===== config.mk =====
export PLATFORM = asap7
export DESIGN_NAME = alu_issue_sequencer
export DESIGN_NICKNAME = d
export VERILOG_FILES = /design/src/rtl/alu_issue_sequencer.sv
export SDC_FILE = /design/constraint.sdc
export NUM_CORES = 1
export LEC_CHECK = 0
export BUFFER_PORTS_ARGS = -buffer_cell BUFx3_ASAP7_75t_R
export CELL_PAD_IN_SITES_DETAIL_PLACEMENT = 0
export CELL_PAD_IN_SITES_GLOBAL_PLACEMENT = 2
export CORE_MARGIN = 1.2
export CORE_UTILIZATION = 28
export CORNER = BC
export DETAILED_ROUTE_END_ITERATION = 8
export GPL_TIMING_DRIVEN = 0
export PLACE_DENSITY_LB_ADDON = 0.1
export RECOVER_POWER = 50
export SYNTH_ARGS = -nofsm -noshare
export SYNTH_HDL_FRONTEND = slang
export SYNTH_SLANG_ARGS = --single-unit

===== constraint.sdc =====
# times in ps, capacitances in fF
create_clock -name clk -period 290 [get_ports clk]
set_input_delay 29 -clock clk [delete_from_list [all_inputs] [get_ports clk]]
set_output_delay 29 -clock clk [all_outputs]
set_load 5 [all_outputs]

===== src/rtl/alu_issue_sequencer.sv =====
// Issue/writeback sequencer around a registered ALU: reads operands from a local
// register file, pulses the ALU enable once, then writes the result back and updates S/Z/C.
module alu_issue_sequencer #(
  parameter int DATA_W = 16,
  parameter int NREGS  = 8,
  parameter int REG_AW = 3
) (
  input  logic              clk,
  input  logic              rst,
  input  logic              issue_valid,
  output logic              issue_ready,
  input  logic [4:0]        issue_opcode,
  input  logic [REG_AW-1:0] issue_rd,
  input  logic [REG_AW-1:0] issue_rs,
  input  logic              issue_use_imm,
  input  logic [DATA_W-1:0] issue_imm,
  input  logic              ld_en,
  input  logic [REG_AW-1:0] ld_addr,
  input  logic [DATA_W-1:0] ld_data,
  output logic              alu_enable,
  output logic [4:0]        alu_opcode,
  output logic [DATA_W-1:0] alu_in_a,
  output logic [DATA_W-1:0] alu_in_b,
  input  logic [DATA_W-1:0] alu_out,
  input  logic              alu_cflag,
  output logic [2:0]        flags_q,
  output logic              done,
  output logic              illegal,
  input  logic [REG_AW-1:0] dbg_addr,
  output logic [DATA_W-1:0] dbg_data
);

  localparam logic [4:0] OP_ADD = 5'h00;
  localparam logic [4:0] OP_ADC = 5'h01;
  localparam logic [4:0] OP_SUB = 5'h02;
  localparam logic [4:0] OP_INC = 5'h03;
  localparam logic [4:0] OP_DEC = 5'h04;
  localparam logic [4:0] OP_AND = 5'h05;
  localparam logic [4:0] OP_OR  = 5'h06;
  localparam logic [4:0] OP_XOR = 5'h07;
  localparam logic [4:0] OP_NOT = 5'h08;
  localparam logic [4:0] OP_CMP = 5'h09;

  typedef enum logic [1:0] {S_IDLE, S_EXEC, S_WB} state_t;

  state_t              state_q, state_d;
  logic [DATA_W-1:0]   regs_q [NREGS];
  logic [DATA_W-1:0]   regs_d [NREGS];
  logic [2:0]          flags_d;
  logic [4:0]          alu_opcode_q, alu_opcode_d;
  logic [DATA_W-1:0]   alu_in_a_q, alu_in_a_d;
  logic [DATA_W-1:0]   alu_in_b_q, alu_in_b_d;
  logic [REG_AW-1:0]   rd_q, rd_d;
  logic                op_legal;

  function automatic logic is_legal(input logic [4:0] op);
    case (op)
      OP_ADD, OP_ADC, OP_SUB, OP_INC, OP_DEC,
      OP_AND, OP_OR, OP_XOR, OP_NOT, OP_CMP: return 1'b1;
      default:                               return 1'b0;
    endcase
  endfunction

  // S and Z come from the written-back result; C is whatever the ALU holds.
  function automatic logic [2:0] wb_flags(input logic [DATA_W-1:0] res, input logic c);
    return {res[DATA_W-1], (res == '0), c};
  endfunction

  assign op_legal   = is_legal(alu_opcode_q);
  assign alu_opcode = alu_opcode_q;
  assign alu_in_a   = alu_in_a_q;
  assign alu_in_b   = alu_in_b_q;
  assign dbg_data   = regs_q[dbg_addr];

  always_ff @(posedge clk) begin
    if (rst) state_q <= S_IDLE;
    else     state_q <= state_d;
  end

  always_comb begin
    state_d = state_q;
    case (state_q)
      S_IDLE:  if (issue_valid && issue_ready) state_d = S_EXEC;
      S_EXEC:  state_d = S_WB;
      S_WB:    state_d = S_IDLE;
      default: state_d = S_IDLE;
    endcase
  end

  // A reset arriving mid-instruction suppresses the enable and the retire pulses.
  always_comb begin
    issue_ready = 1'b0;
    alu_enable  = 1'b0;
    done        = 1'b0;
    illegal     = 1'b0;
    case (state_q)
      S_IDLE: issue_ready = !ld_en;
      S_EXEC: alu_enable  = op_legal && !rst;
      S_WB: begin
        done    = !rst;
        illegal = !rst && !op_legal;
      end
      default: ;
    endcase
  end

  always_comb begin
    regs_d       = regs_q;
    flags_d      = flags_q;
    alu_opcode_d = alu_opcode_q;
    alu_in_a_d   = alu_in_a_q;
    alu_in_b_d   = alu_in_b_q;
    rd_d         = rd_q;
    case (state_q)
      S_IDLE: begin
        if (ld_en) begin
          regs_d[ld_addr] = ld_data;
        end else if (issue_valid) begin
          alu_opcode_d = issue_opcode;
          rd_d         = issue_rd;
          alu_in_a_d   = regs_q[issue_rd];
          alu_in_b_d   = issue_use_imm ? issue_imm : regs_q[issue_rs];
        end
      end
      S_WB: begin
        if (op_legal) begin
          flags_d = wb_flags(alu_out, alu_cflag);
          if (alu_opcode_q != OP_CMP) regs_d[rd_q] = alu_out;
        end
      end
      default: ;
    endcase
  end

  always_ff @(posedge clk) begin
    if (rst) begin
      for (int i = 0; i < NREGS; i++) regs_q[i] <= '0;
      flags_q      <= '0;
      alu_opcode_q <= '0;
      alu_in_a_q   <= '0;
      alu_in_b_q   <= '0;
      rd_q         <= '0;
    end else begin
      for (int i = 0; i < NREGS; i++) regs_q[i] <= regs_d[i];
      flags_q      <= flags_d;
      alu_opcode_q <= alu_opcode_d;
      alu_in_a_q   <= alu_in_a_d;
      alu_in_b_q   <= alu_in_b_d;
      rd_q         <= rd_d;
    end
  end

endmodule


Word level (Yosys, flattened, before mapping):

Memory sizes are Yosys's and may differ from the RTL's. A register that Yosys moved wholly into a read port is not among the register bits.
Index checks and enable logic that the tools add are counted.

* bits in read-only memories: 16
* bits in latches: 0
* RAM bits: 0
* logic and storage cells: 78
* input bits: 71
* output and inout port bits: 60
* bits in registers: 173
* memories kept: 1

* eq/ne operators: 7
* multipliers: 0
* mux-type cells: 29
* div/mod/pow operators: 0
* bitwise logic cells: 6
* $lt $le $gt $ge: 7
* shifts and indexed selects: 0
* add/subtract/negate cells: 0
* reductions and logical operators: 14

Memories
* (name not given): words 16, bits a word 1, read ports 1, clocked after memory_dff 1, wr ports 0, RTL line 57 `case (op)`

Operator list (count)
* $mux W128: 3
* $bwmux W128: 2
* $pmux W128 S2: 1
* $bmux W16 S3: 3
* $mux W16: 9
* $demux W16 S3: 2
* $ge A4 B4 Y1 const B: 5
* $not A3 Y4: 5
* $logic_not A16 Y1: 1
* $lt A4 B1 Y1 const B: 2
* $mux W4: 2
* $ne A2 B2 Y1 const B: 4
* $logic_and A1 B1 Y1: 5
* $mux W1: 5
* $ne A5 B4 Y1 const B: 1
* $pmux W2 S2: 1
* $reduce_and A4 Y1: 1
* $logic_not A1 Y1: 3
* $reduce_and A3 Y1: 1
* $eq A2 B1 Y1 const B: 1
* $eq A2 B2 Y1 const B: 1
* $logic_not A2 Y1: 1
* $mux W2: 1
* $reduce_and A2 Y1: 1
* other kinds (2): 2

Logic depth before layout (Yosys ltp):

Gate-level depths: netlist (run 1).

* word-level depth: 9
* gate-level depth with buffers: 9
* gate-level depth less buffers: 5

Worst setup path before layout (run 1):

No wires, ideal clock.

* kind: register -> register
* start: reg state_q[0]
* end: reg regs_q[101] in the netlist's numbering
* path buffers: 4
* clock period less this slack: 202.0 ps
* setup time: 15.2 ps
* data arrival time: 186.8 ps
* stages on the path, launching flop included: 10
* slack: 88.0 ps
* data required time: 274.8 ps
* cells stage by stage: DFFHQNx1 BUFx6f INVx4 OR5x1 AND3x2 BUFx6f BUFx12f NAND2x2 BUFx3 OA211x2

* word-level cells in the longest chain between the ends: 3
* elaborated cells on any way between the ends: 8
* those cells by class: eq/ne (4); mux (1); reduce/logical (3)

RTL lines
* from (decl): RTL line 46 `state_t state_q, state_d;`
* from (signal assigned): RTL line 77 `else state_q <= state_d;`
* $eq A2 B2 Y1 or $logic_not A2 Y1 (tied branches): RTL line 114 `case (state_q)`
* $ne A2 B2 Y1 (no line) or $reduce_bool A2 Y1 (tied branches)
* $reduce_and A4 Y1 (no line)
* to (decl): RTL line 47 `logic [DATA_W-1:0] regs_q [NREGS];`

Several ways; a longest one is shown, not always the timed one.
A chain may end at the register's enable or synchronous reset.

Final worst setup path (run 1):

* start: reg state_q[0]
* end: reg regs_q[126] in the netlist's numbering

The elaborated chain is that of the path after synthesis.

==> results.md, run 1 <==
* Minimum clock period at about 260 ps
* Number of global-route vias before repair at approximately 14,000
* CP dominant cell by count: BUFx2
* Die height at 27.7 um
* H-tree Lvls at 4
* Status: completed
* Slew Limit Headroom at 81.0%
* Avg Inst Size Synth at between 0.1 and 0.15 um2
* Setup TNS at 0 ps
* RePlAce Congestion at 0.640
* Area of the mapped netlist at 180 um2
* Synth Warn # at 1
* Share of layout cells above drive strength 1 at 42.1%
* DRT Pass-1 Iters at 4
* Initial core utilization at between 20% and 30%
* Final period util at between 90% and 100%
* Unique cell type count in the Yosys netlist at 28
* Top cell type's share of synthesized area at between 20% and 30%
* Worst VDD drop at 7.19 mV
* Layout area overhead at 14.8%
* Hpwl dp at ~6800 um
* Kind of critical path: flop to flop
* Worst endpoint data arrival time at roughly 320 ps
* TritonCTS Buffers at 17
* Crit Path Max Fanout at 10
* Worst-Skew Late Latency at between 60 and 70 ps
* Clock buffer depth at 2
* IO Pins at ~130
* Worst setup EP type: flop
* Final hold vios at 0
* Via count at between 15,000 and 20,000
* Power density over cell area at approximately 14,000 nW/um2
* Initial drt markers at ~550
* Hold_sp: ld_data[2]
* Sequential share of the synthesized area at approximately 28%
* RSZ-0062 raised after global routing: no
* Post-layout nets at around 1,800
* Grt ovf at 0
* Port bufs at around 120
* Post-synth top cells: OA211x2, AO21x1, INVx1, DFFHQNx1, NAND2x1
* Top cell type by total area after synthesis: DFFHQNx1
* Number of routed nets with antenna violations at 0
* CTS sink count at roughly 170
* Main synth FF type: DFFHQNx1
* Drt drc at 0
* Core area at 635 um2
* CP max stage delay at 45 ps
* Total GRT Usage at 12.8%
* CTS root buf: BUFx8
* Net count after synthesis at ~1,600
* Rows at between 90 and 100
* Fmax at between 3000 and 4000 MHz
* Drt total wl at roughly 8500 um
* Clock slew at reported path FFs at about 15 ps
* Worst Path Required at roughly 340 ps
* Final Setup Violations at 0
* R2r startpoint: state_q[0]$_SDFFE_PP0P_
* First-pass GRT wire length at ~11,000 um
* Cts repair resizes at 0
* Max Transition Viols Final at 0
* CTS tree: done
* CP Cell Sequence: BUFx2 -> INVx4 -> BUFx2 -> OA211x2 -> AO21x1 -> BUFx2 -> NAND2x1 -> BUFx3 -> OA211x2
* Die area at slightly below 800 um2
* Synth top area cells: DFFHQNx1, OA211x2, AO21x1, AO32x1, NAND2x1
* Worst Hold Class: primary input to flop
* Fraction of registers with async set/reset at 0%
* WHS at around 3.0 ps
* Crit path buf inv count at 5
* Max Cap Viol at 0
* Critical-path top delay cell: DFFHQNx1
* DR WL/cell at ~4.3 um
* Maximum number of pins on one net before global-route repair at 17
* Crit path max-delay family: buffers and inverters
* Diode count at 0
* Most frequent cell after synthesis: OA211x2
* Synthesized flop and latch total at between 150 and 200
* Clock skew at 6.66 ps
* Critical path origin: state_q[0]$_SDFFE_PP0P_
* Worst-Margin Slew at 60.7 ps
* Critical path launch point type: flop
* Die width at approximately 28 um
* Avg Vias per Cell at 9.04
* Cells after Synth at about 1,600
* Static Leakage at between 100 and 150 nW
==> cell type report <==
class	count	area (um2)
Inverter	188	8.27
Fill cell	3271	428
Sequential cell	174	50.7
Clock inverter	5	0.452
Multi-Input combinational cell	1031	106
Timing Repair Buffer	162	13.0
Buffer	170	14.1
Clock buffer	27	6.98
Tap cell	233	6.79
==> cells by family after synthesis <==
| family | synth area share [%] |
|---|---|
| AO/OA/AOI/OAI | 42.8 |
| buffers and inverters | 12.6 |
| AND/OR/NAND/NOR | 16.3 |
| flip-flops | 28.2 |
==> state kept, by name, summed over array words and instances (netlist names), named ones only <==
register	count
alu_in_a	16
alu_in_b	16
alu_opcode	5
flags_q	3
rd_q	3
regs_q	128
state_q	2
==> routing by layer <==
layer  routed length, um  vias up  track usage (%)
M1                     -     6149                -
M2                  3590    10100             31.7
M3                  3770     1564             23.8
M4                   934      201             5.07
M5                   214        5             2.28
M6                     8        0                0
M7                     0        -                0
==> tightest hold or removal path, cell delays in order <==
cell and delay, ps:
BUFx3 14, AO32x1 16, OA211x2 21
==> cell usage in the layout, fill, tap and decap left out, types with 3 or more instances in the layout <==
cell type	synthesis	routed
OA211x2	288	288
BUFx2	133	221
AO21x1	216	216
INVx1	186	187
DFFHQNx1	174	174
NAND2x1	153	157
AO32x1	130	130
BUFx3	13	92
OR3x1	56	56
AND2x2	38	38
NOR2x1	29	29
OA21x2	21	21
AND3x1	18	18
BUFx6f	21	17
AO33x2	16	16
AO22x1	16	16
BUFx16f	0	16
OR4x1	14	14
AOI21x1	9	9
BUFx4f	2	8
AOI221x1	8	8
OR2x2	6	6
NAND2x2	8	4
INVx5	0	3
==> power by group <==
part	internal, mW	switching (mW)	total [mW]
registers	0.964	0.0436	1.01
clock network	0.686	0.425	1.11
logic	0.301	0.376	0.677
total	1.95	0.845	2.80
==> metrics by stage <==
step | area, um2 | worst slack [ps] | total power, mW | util (%) | std cells
finish | 206 | 25.5 | 2.80 | 32.5 | 1990
global route | 206 | 18.7 | 2.85 | 32.5 | 1990
CTS | 208 | 39.7 | 2.80 | 32.7 | 1990
detailed placement | 197 | 53.4 | 1.70 | 31.1 | 1918
global placement | 197 | 51.2 | 1.70 | 31.1 | 1918
floorplan | 180 | 88.0 | 1.50 | - | 1563
==> timing repair <==
action / CTS / global route
endpoints found under the hold margin: 23 / 0
setup buffers: 0 / 0
hold buffers: 40 / 0
==> final timing paths <==
| path | cells past startpoint | slack [ps] | endpoint |
|---|---|---|---|
| worst max-delay path | 9 | 26 | regs_q[126]$_SDFFE_PP0P_ |
| worst min-delay path | 3 | 3 | regs_q[2]$_SDFFE_PP0P_ |
| worst max register to register | 9 | 26 | regs_q[126]$_SDFFE_PP0P_ |
| worst min register to register | 1 | 42 | alu_in_b[13]$_SDFFE_PP0P_ |
Note: power is estimated with default switching activity, not from simulation.
==> run 2: changes to the inputs <==
BUFFER_PORTS_ARGS = not set   (was -buffer_cell BUFx3_ASAP7_75t_R)
DONT_BUFFER_PORTS = 1   (was not set)
==> results.md, run 2 (synthesis gave the netlist of run 1 again) <==
* Status: completed (unchanged)
* Diode count at 0 (unchanged)
* Total GRT Usage at 13.3% (was 12.8%)
* RePlAce Congestion at 0.656 (was 0.640)
* Power density over cell area at 14,200 nW/um2 (was 13,500 nW/um2)
* Static Leakage at 142 nW (was 144 nW)
* IO Pins at 131 (unchanged)
* Minimum clock period at 265 ps (was 264 ps)
* Max Cap Viol at 0 (unchanged)
* Largest Register: regs_q (unchanged)
* DR WL/cell at 4.51 um (was 4.28 um)
* Worst Path Required at 342 ps (was 344 ps)
* CTS sink count at 174 (unchanged)
* Worst-Skew Late Latency at 67 ps (was 65 ps)
* Setup repair bufs after CTS at 0 (unchanged)
* Hold buffers post-CTS at 118 (was 40)
* Critical-path top delay cell: DFFHQNx1 (unchanged)
* Crit path buf inv count at 5 (unchanged)
* Die height at 27.7 um (unchanged)
* H-tree Lvls at 4 (unchanged)
* M3 usage at 24.7% (was 23.8%)
* Hpwl dp at 6990 um (was 6820 um)
* Initial drt markers at 503 (was 554)
* Clock buffer depth at 2 (unchanged)
* Drt total wl at 8780 um (was 8520 um)
* Share of layout cells above drive strength 1 at 40.5% (was 42.1%)
* Rows at 93 (unchanged)
* M2 GRT Util at 33.3% (was 31.7%)
* Post-layout nets at 1,771 (was 1,815)
* Post-layout total power at 2.89 mW (was 2.80 mW)
* TritonCTS Buffers at 17 (unchanged)
* Port bufs at 0 (was 122)
* Setup TNS at 0 ps (unchanged)
* Worst-Margin Slew at 62.8 ps (was 60.7 ps)
* Clock skew at 8.76 ps (was 6.66 ps)
* Clock slew at reported path FFs at 13 ps (was 15 ps)
* Die area at 769 um2 (unchanged)
* Drt drc at 0 (unchanged)
* Kind of critical path: flop to flop (unchanged)
* Crit path max-delay family: buffers and inverters (unchanged)
* Worst setup EP type: flop (unchanged)
* Number of routed nets with antenna violations at 0 (unchanged)
* DRT Pass-1 Iters at 4 (unchanged)
* CP max stage delay at 43 ps (was 45 ps)
* Critical path launch point type: flop (unchanged)
* CP Cell Sequence: BUFx2 -> INVx4 -> BUFx6f -> OA211x2 -> AO21x1 -> BUFx2 -> NAND2x1 -> BUFx3 -> OA211x2 (was BUFx2 -> INVx4 -> BUFx2 -> OA211x2 -> AO21x1 -> BUFx2 -> NAND2x1 -> BUFx3 -> OA211x2)
* RSZ-0062 raised after global routing: no (unchanged)
* Final period util at 91.3% (was 91.2%)
* GR peak layer: M2 (unchanged)
* Final hold vios at 0 (unchanged)
* Initial core utilization at 28.3% (unchanged)
* Via count at 17,700 (was 18,000)
* Filler cell count at 3,286 (was 3,271)
* Worst Hold Class: primary input to flop (unchanged)
* Layout area overhead at 13.2% (was 14.8%)
* Commonest non-fill, non-tap cell in the layout: OA211x2 (unchanged)
* Routing usage on M4 at 4.24% (was 5.07%)
* Final Setup Violations at 0 (unchanged)
* Largest register FFs at 128 (unchanged)
* Die width at 27.7 um (unchanged)
* Worst endpoint data arrival time at 317 ps (was 318 ps)
* Most frequent cells in the layout: OA211x2, BUFx2, AO21x1 (unchanged)
* Slew Limit Headroom at 80.4% (was 81.0%)
* CTS tree: done (unchanged)
* Maximum number of pins on one net before global-route repair at 17 (unchanged)
* CTS root buf: BUFx8 (unchanged)
* Max Transition Viols Final at 0 (unchanged)
* Grt ovf at 0 (unchanged)
* Avg Vias per Cell at 9.09 (was 9.04)
* Crit Path Max Fanout at 10 (unchanged)
* Seq. cell area at 50.7 um2 (unchanged)
* Worst VDD drop at 5.61 mV (was 7.19 mV)
* Core area at 635 um2 (unchanged)
* Fmax at 3780 MHz (about the same)
* Number of global-route vias before repair at 14,200 (was 14,400)
* Cts repair resizes at 0 (unchanged)
* Area of the multi-input gates at 106 um2 (about the same)
* First-pass GRT wire length at 11,400 um (was 11,100 um)
-- run 2: changes by cell type in the layout (fill, tap and decap cells not counted), sizes merged --
| cell | before | now |
|---|---|---|
| BUF | 359 | 311 |
| CKINVDC | 0 | 2 |
| INV | 193 | 195 |
-- run 2: stage by stage --
| stage | hold slack, ps | setup WS (ps) | cell area, um2 | utilization, % | std cells |
|---|---|---|---|---|---|
| 3_3_place_gp | 38.2 | 49.8 | 186 | 29.4 | 1796 |
| 6_report | 5.59 | 25.4 | 203 | 32.1 | 1946 |
| 2_1_floorplan | 37.4 | 88.0 | 180 | - | 1563 |
| 4_1_cts | 1.36 | 38.4 | 204 | 32.1 | 1946 |
| 5_1_grt | 2.40 | 16.4 | 203 | 32.1 | 1946 |
| 3_5_place_dp | 38.3 | 50.3 | 186 | 29.4 | 1796 |
-- run 2: path summary, 6_finish.rpt --
path,start,endpoint,slack [ps],cells after the start
setup / recovery,state_q[0]$_SDFFE_PP0P_,regs_q[54]$_SDFFE_PP0P_,25,9
hold / removal,issue_imm[8],alu_in_b[8]$_SDFFE_PP0P_,6,5
setup reg to reg,state_q[0]$_SDFFE_PP0P_,regs_q[54]$_SDFFE_PP0P_,25,9
hold reg to reg,alu_in_b[5]$_SDFFE_PP0P_,alu_in_b[5]$_SDFFE_PP0P_,56,2
-- run 2: layout make-up --
type | count | share of cell area (%)
tap | 233 | 3.34
buffer | 170 | 6.99
timing repair buffer | 118 | 4.23
clock inverter | 9 | 0.652
sequential | 174 | 24.9
inverter | 188 | 4.06
clock buffer | 23 | 3.70
multi-input combinational | 1031 | 52.1
-- run 2: worst register-to-register path, stage delays in order, from the launching register on --
cell,delay [ps]
DFFHQNx1,43
BUFx2,29
INVx4,10
BUFx6f,16
OA211x2,32
AO21x1,22
BUFx2,22
NAND2x1,25
BUFx3,25
OA211x2,26
-- run 2: where the power goes --
group	leakage, nW	switching [mW]	internal [mW]
registers	28.5	0.0441	0.964
logic	105	0.368	0.274
clock network	8.38	0.457	0.786
total	142	0.869	2.02
-- run 2: metal layers --
metal  vias up  routed length, um  part of all wire, %
M4         171                845                  9.6
M5           2                224                  2.6
M3        1438               3890                   44
M2       10000               3810                   43
M6           0                  3                0.034
M7           -                  0                    0
M1        6061                  -                    -
==> run 3: changes to the inputs <==
SETUP_SLACK_MARGIN = 40.0   (was not set)
==> results.md, run 3 (synthesis gave the netlist of run 1 again) <==
* CTS sink count at 174 (unchanged)
* Setup TNS at 0 ps (unchanged)
* Total GRT Usage at 13.3% (about the same)
* Power density over cell area at 14,200 nW/um2 (about the same)
* Worst VDD drop at 5.59 mV (was 5.61 mV)
* RePlAce Congestion at 0.656 (unchanged)
* WL M2 at 3770 um (was 3810 um)
* Post-route design area at 203 um2 (about the same)
* Max Transition Viols Final at 0 (unchanged)
* Worst endpoint data arrival time at 316 ps (was 317 ps)
* H-tree Lvls at 4 (unchanged)
* Drt total wl at 8800 um (was 8780 um)
* Via count at 17,800 (was 17,700)
* Most frequent cells in the layout: OA211x2, BUFx2, AO21x1 (unchanged)
* Status: completed (unchanged)
* Largest register FFs at 128 (unchanged)
* First-pass GRT wire length at 11,400 um (about the same)
* Number of routed nets with antenna violations at 0 (unchanged)
* Max Cap Viol at 0 (unchanged)
* Die area at 769 um2 (unchanged)
* Minimum clock period at 264 ps (was 265 ps)
* Initial core utilization at 28.3% (unchanged)
* Static Leakage at 142 nW (about the same)
* Final hold vios at 0 (unchanged)
* Filler cell count at 3,283 (was 3,286)
* Commonest non-fill, non-tap cell in the layout: OA211x2 (unchanged)
* Worst Path Required at 342 ps (about the same)
* Avg Vias per Cell at 9.20 (was 9.09)
* Kind of critical path: flop to flop (unchanged)
* Clock buffer depth at 2 (unchanged)
* Initial drt markers at 559 (was 503)
* TritonCTS Buffers at 17 (unchanged)
* Post-layout nets at 1,763 (was 1,771)
* CP dominant cell by count: BUFx2
* Share of layout cells above drive strength 1 at 40.4% (was 40.5%)
* Maximum number of pins on one net before global-route repair at 17 (unchanged)
* Clock slew at reported path FFs at 11 ps (was 13 ps)
* Crit Path Max Fanout at 10 (unchanged)
* Die height at 27.7 um (unchanged)
* Critical path launch point type: flop (unchanged)
* Clock skew at 8.75 ps (was 8.76 ps)
* Fmax at 3790 MHz (was 3780 MHz)
* Drt drc at 0 (unchanged)
* Slew Limit Headroom at 80.3% (was 80.4%)
* Critical-path top delay cell: DFFHQNx1 (unchanged)
* DR WL M4 at 901 um (was 845 um)
* Worst setup EP type: flop (unchanged)
* Final Non-Filler Cells at 1,938 (was 1,946)
* CP max stage delay at 44 ps (was 43 ps)
* Core area at 635 um2 (unchanged)
* DR WL/cell at 4.54 um (was 4.51 um)
* Largest Register: regs_q (unchanged)
* Grt ovf at 0 (unchanged)
* Placed Area at 186 um2 (unchanged)
* CTS root buf: BUFx8 (unchanged)
* Final Setup Violations at 0 (unchanged)
* DR WL M3 at 3850 um (was 3890 um)
* IO Pins at 131 (unchanged)
* Worst Hold Class: primary input to flop (unchanged)
* Worst-Margin Slew at 62.9 ps (was 62.8 ps)
* Worst-Skew Late Latency at 67 ps (about the same)
* Die width at 27.7 um (unchanged)
* CP Cell Sequence: BUFx2 -> INVx4 -> BUFx2 -> OA211x2 -> AO21x1 -> BUFx2 -> NAND2x2 -> BUFx3 -> OA211x2 (was BUFx2 -> INVx4 -> BUFx6f -> OA211x2 -> AO21x1 -> BUFx2 -> NAND2x1 -> BUFx3 -> OA211x2)
* Hpwl dp at 6990 um (unchanged)
* Rows at 93 (unchanged)
* Number of global-route vias before repair at 14,100 (was 14,200)
* Port bufs at 0 (unchanged)
* Final period util at 90.9% (was 91.3%)
* RSZ-0062 raised after global routing: no (unchanged)
* CTS tree: done (unchanged)
* DRT Pass-1 Iters at 4 (unchanged)
* Placed cell count at 1,796 (unchanged)
* Layout area overhead at 13.0% (was 13.2%)
* Diode count at 0 (unchanged)
-- run 3: cell types whose count changed in the layout (fill, tap and decap cells not counted), sizes merged --
cell	change
BUF	-8
-- run 3: path summary, 6_finish.rpt --
| path | endpoint | slack, ps | depth (start not counted) | from |
|---|---|---|---|---|
| min reg2reg | alu_in_b[5]$_SDFFE_PP0P_ | 56 | 2 | alu_in_b[5]$_SDFFE_PP0P_ |
| max reg2reg | regs_q[25]$_SDFFE_PP0P_ | 26 | 9 | state_q[0]$_SDFFE_PP0P_ |
| max | regs_q[25]$_SDFFE_PP0P_ | 26 | 9 | state_q[0]$_SDFFE_PP0P_ |
| min | alu_in_b[12]$_SDFFE_PP0P_ | 6 | 4 | rst |
-- run 3: layout make-up --
cell class / instances / area, um2 / area share, %
Clock buffer: 23 / 7.52 / 3.70
Multi-Input combinational cell: 1031 / 106 / 52.3
Buffer: 170 / 14.2 / 6.98
Sequential cell: 174 / 50.7 / 25.0
Inverter: 188 / 8.27 / 4.07
Clock inverter: 9 / 1.33 / 0.653
Timing Repair Buffer: 110 / 8.09 / 3.98
Tap cell: 233 / 6.79 / 3.35
-- run 3: metal layers --
metal,track usage [%],share of wire [%],vias to the layer above
M1,-,-,6045
M2,33.4,43,10100
M3,24.4,44,1514
M4,4.36,10,192
M5,2.81,3.1,6
M6,0,0.057,0
M7,0,0,-
-- run 3: power by group --
| group | internal [mW] | total (mW) | switching [mW] |
|---|---|---|---|
| combinational | 0.273 | 0.643 | 0.370 |
| clock | 0.784 | 1.24 | 0.453 |
| sequential | 0.964 | 1.01 | 0.0442 |
-- run 3: what timing repair did --
action                     in CTS  in global routing
hold buffers                  108                  0
setup endpoints to repair       0                 27
setup buffers                   0                  2
resized for setup               0                  2
hold endpoints to repair      153                  0
-- run 3: critical path, delay by kind of cell, from the launching register on --
family | cells | cell delay [ps]
and+or+nand+nor | 1 | 15
DFF | 1 | 44
AOI/OAI and AO/OA | 3 | 78
buffers and inverters | 5 | 101
-- run 3: through the flow --
| step | hold WS, ps | total power [mW] | util, % | setup slack [ps] |
|---|---|---|---|---|
| 3_5_place_dp | 38.3 | 1.62 | 29.4 | 50.3 |
| 6_report | 5.88 | 2.89 | 32.0 | 26.4 |
| 4_1_cts | 1.36 | 2.89 | 32.0 | 47.3 |
| 2_1_floorplan | 37.4 | 1.50 | - | 88.0 |
| 5_1_grt | 2.40 | 2.95 | 32.0 | 21.5 |
| 3_3_place_gp | 38.2 | 1.62 | 29.4 | 49.8 |
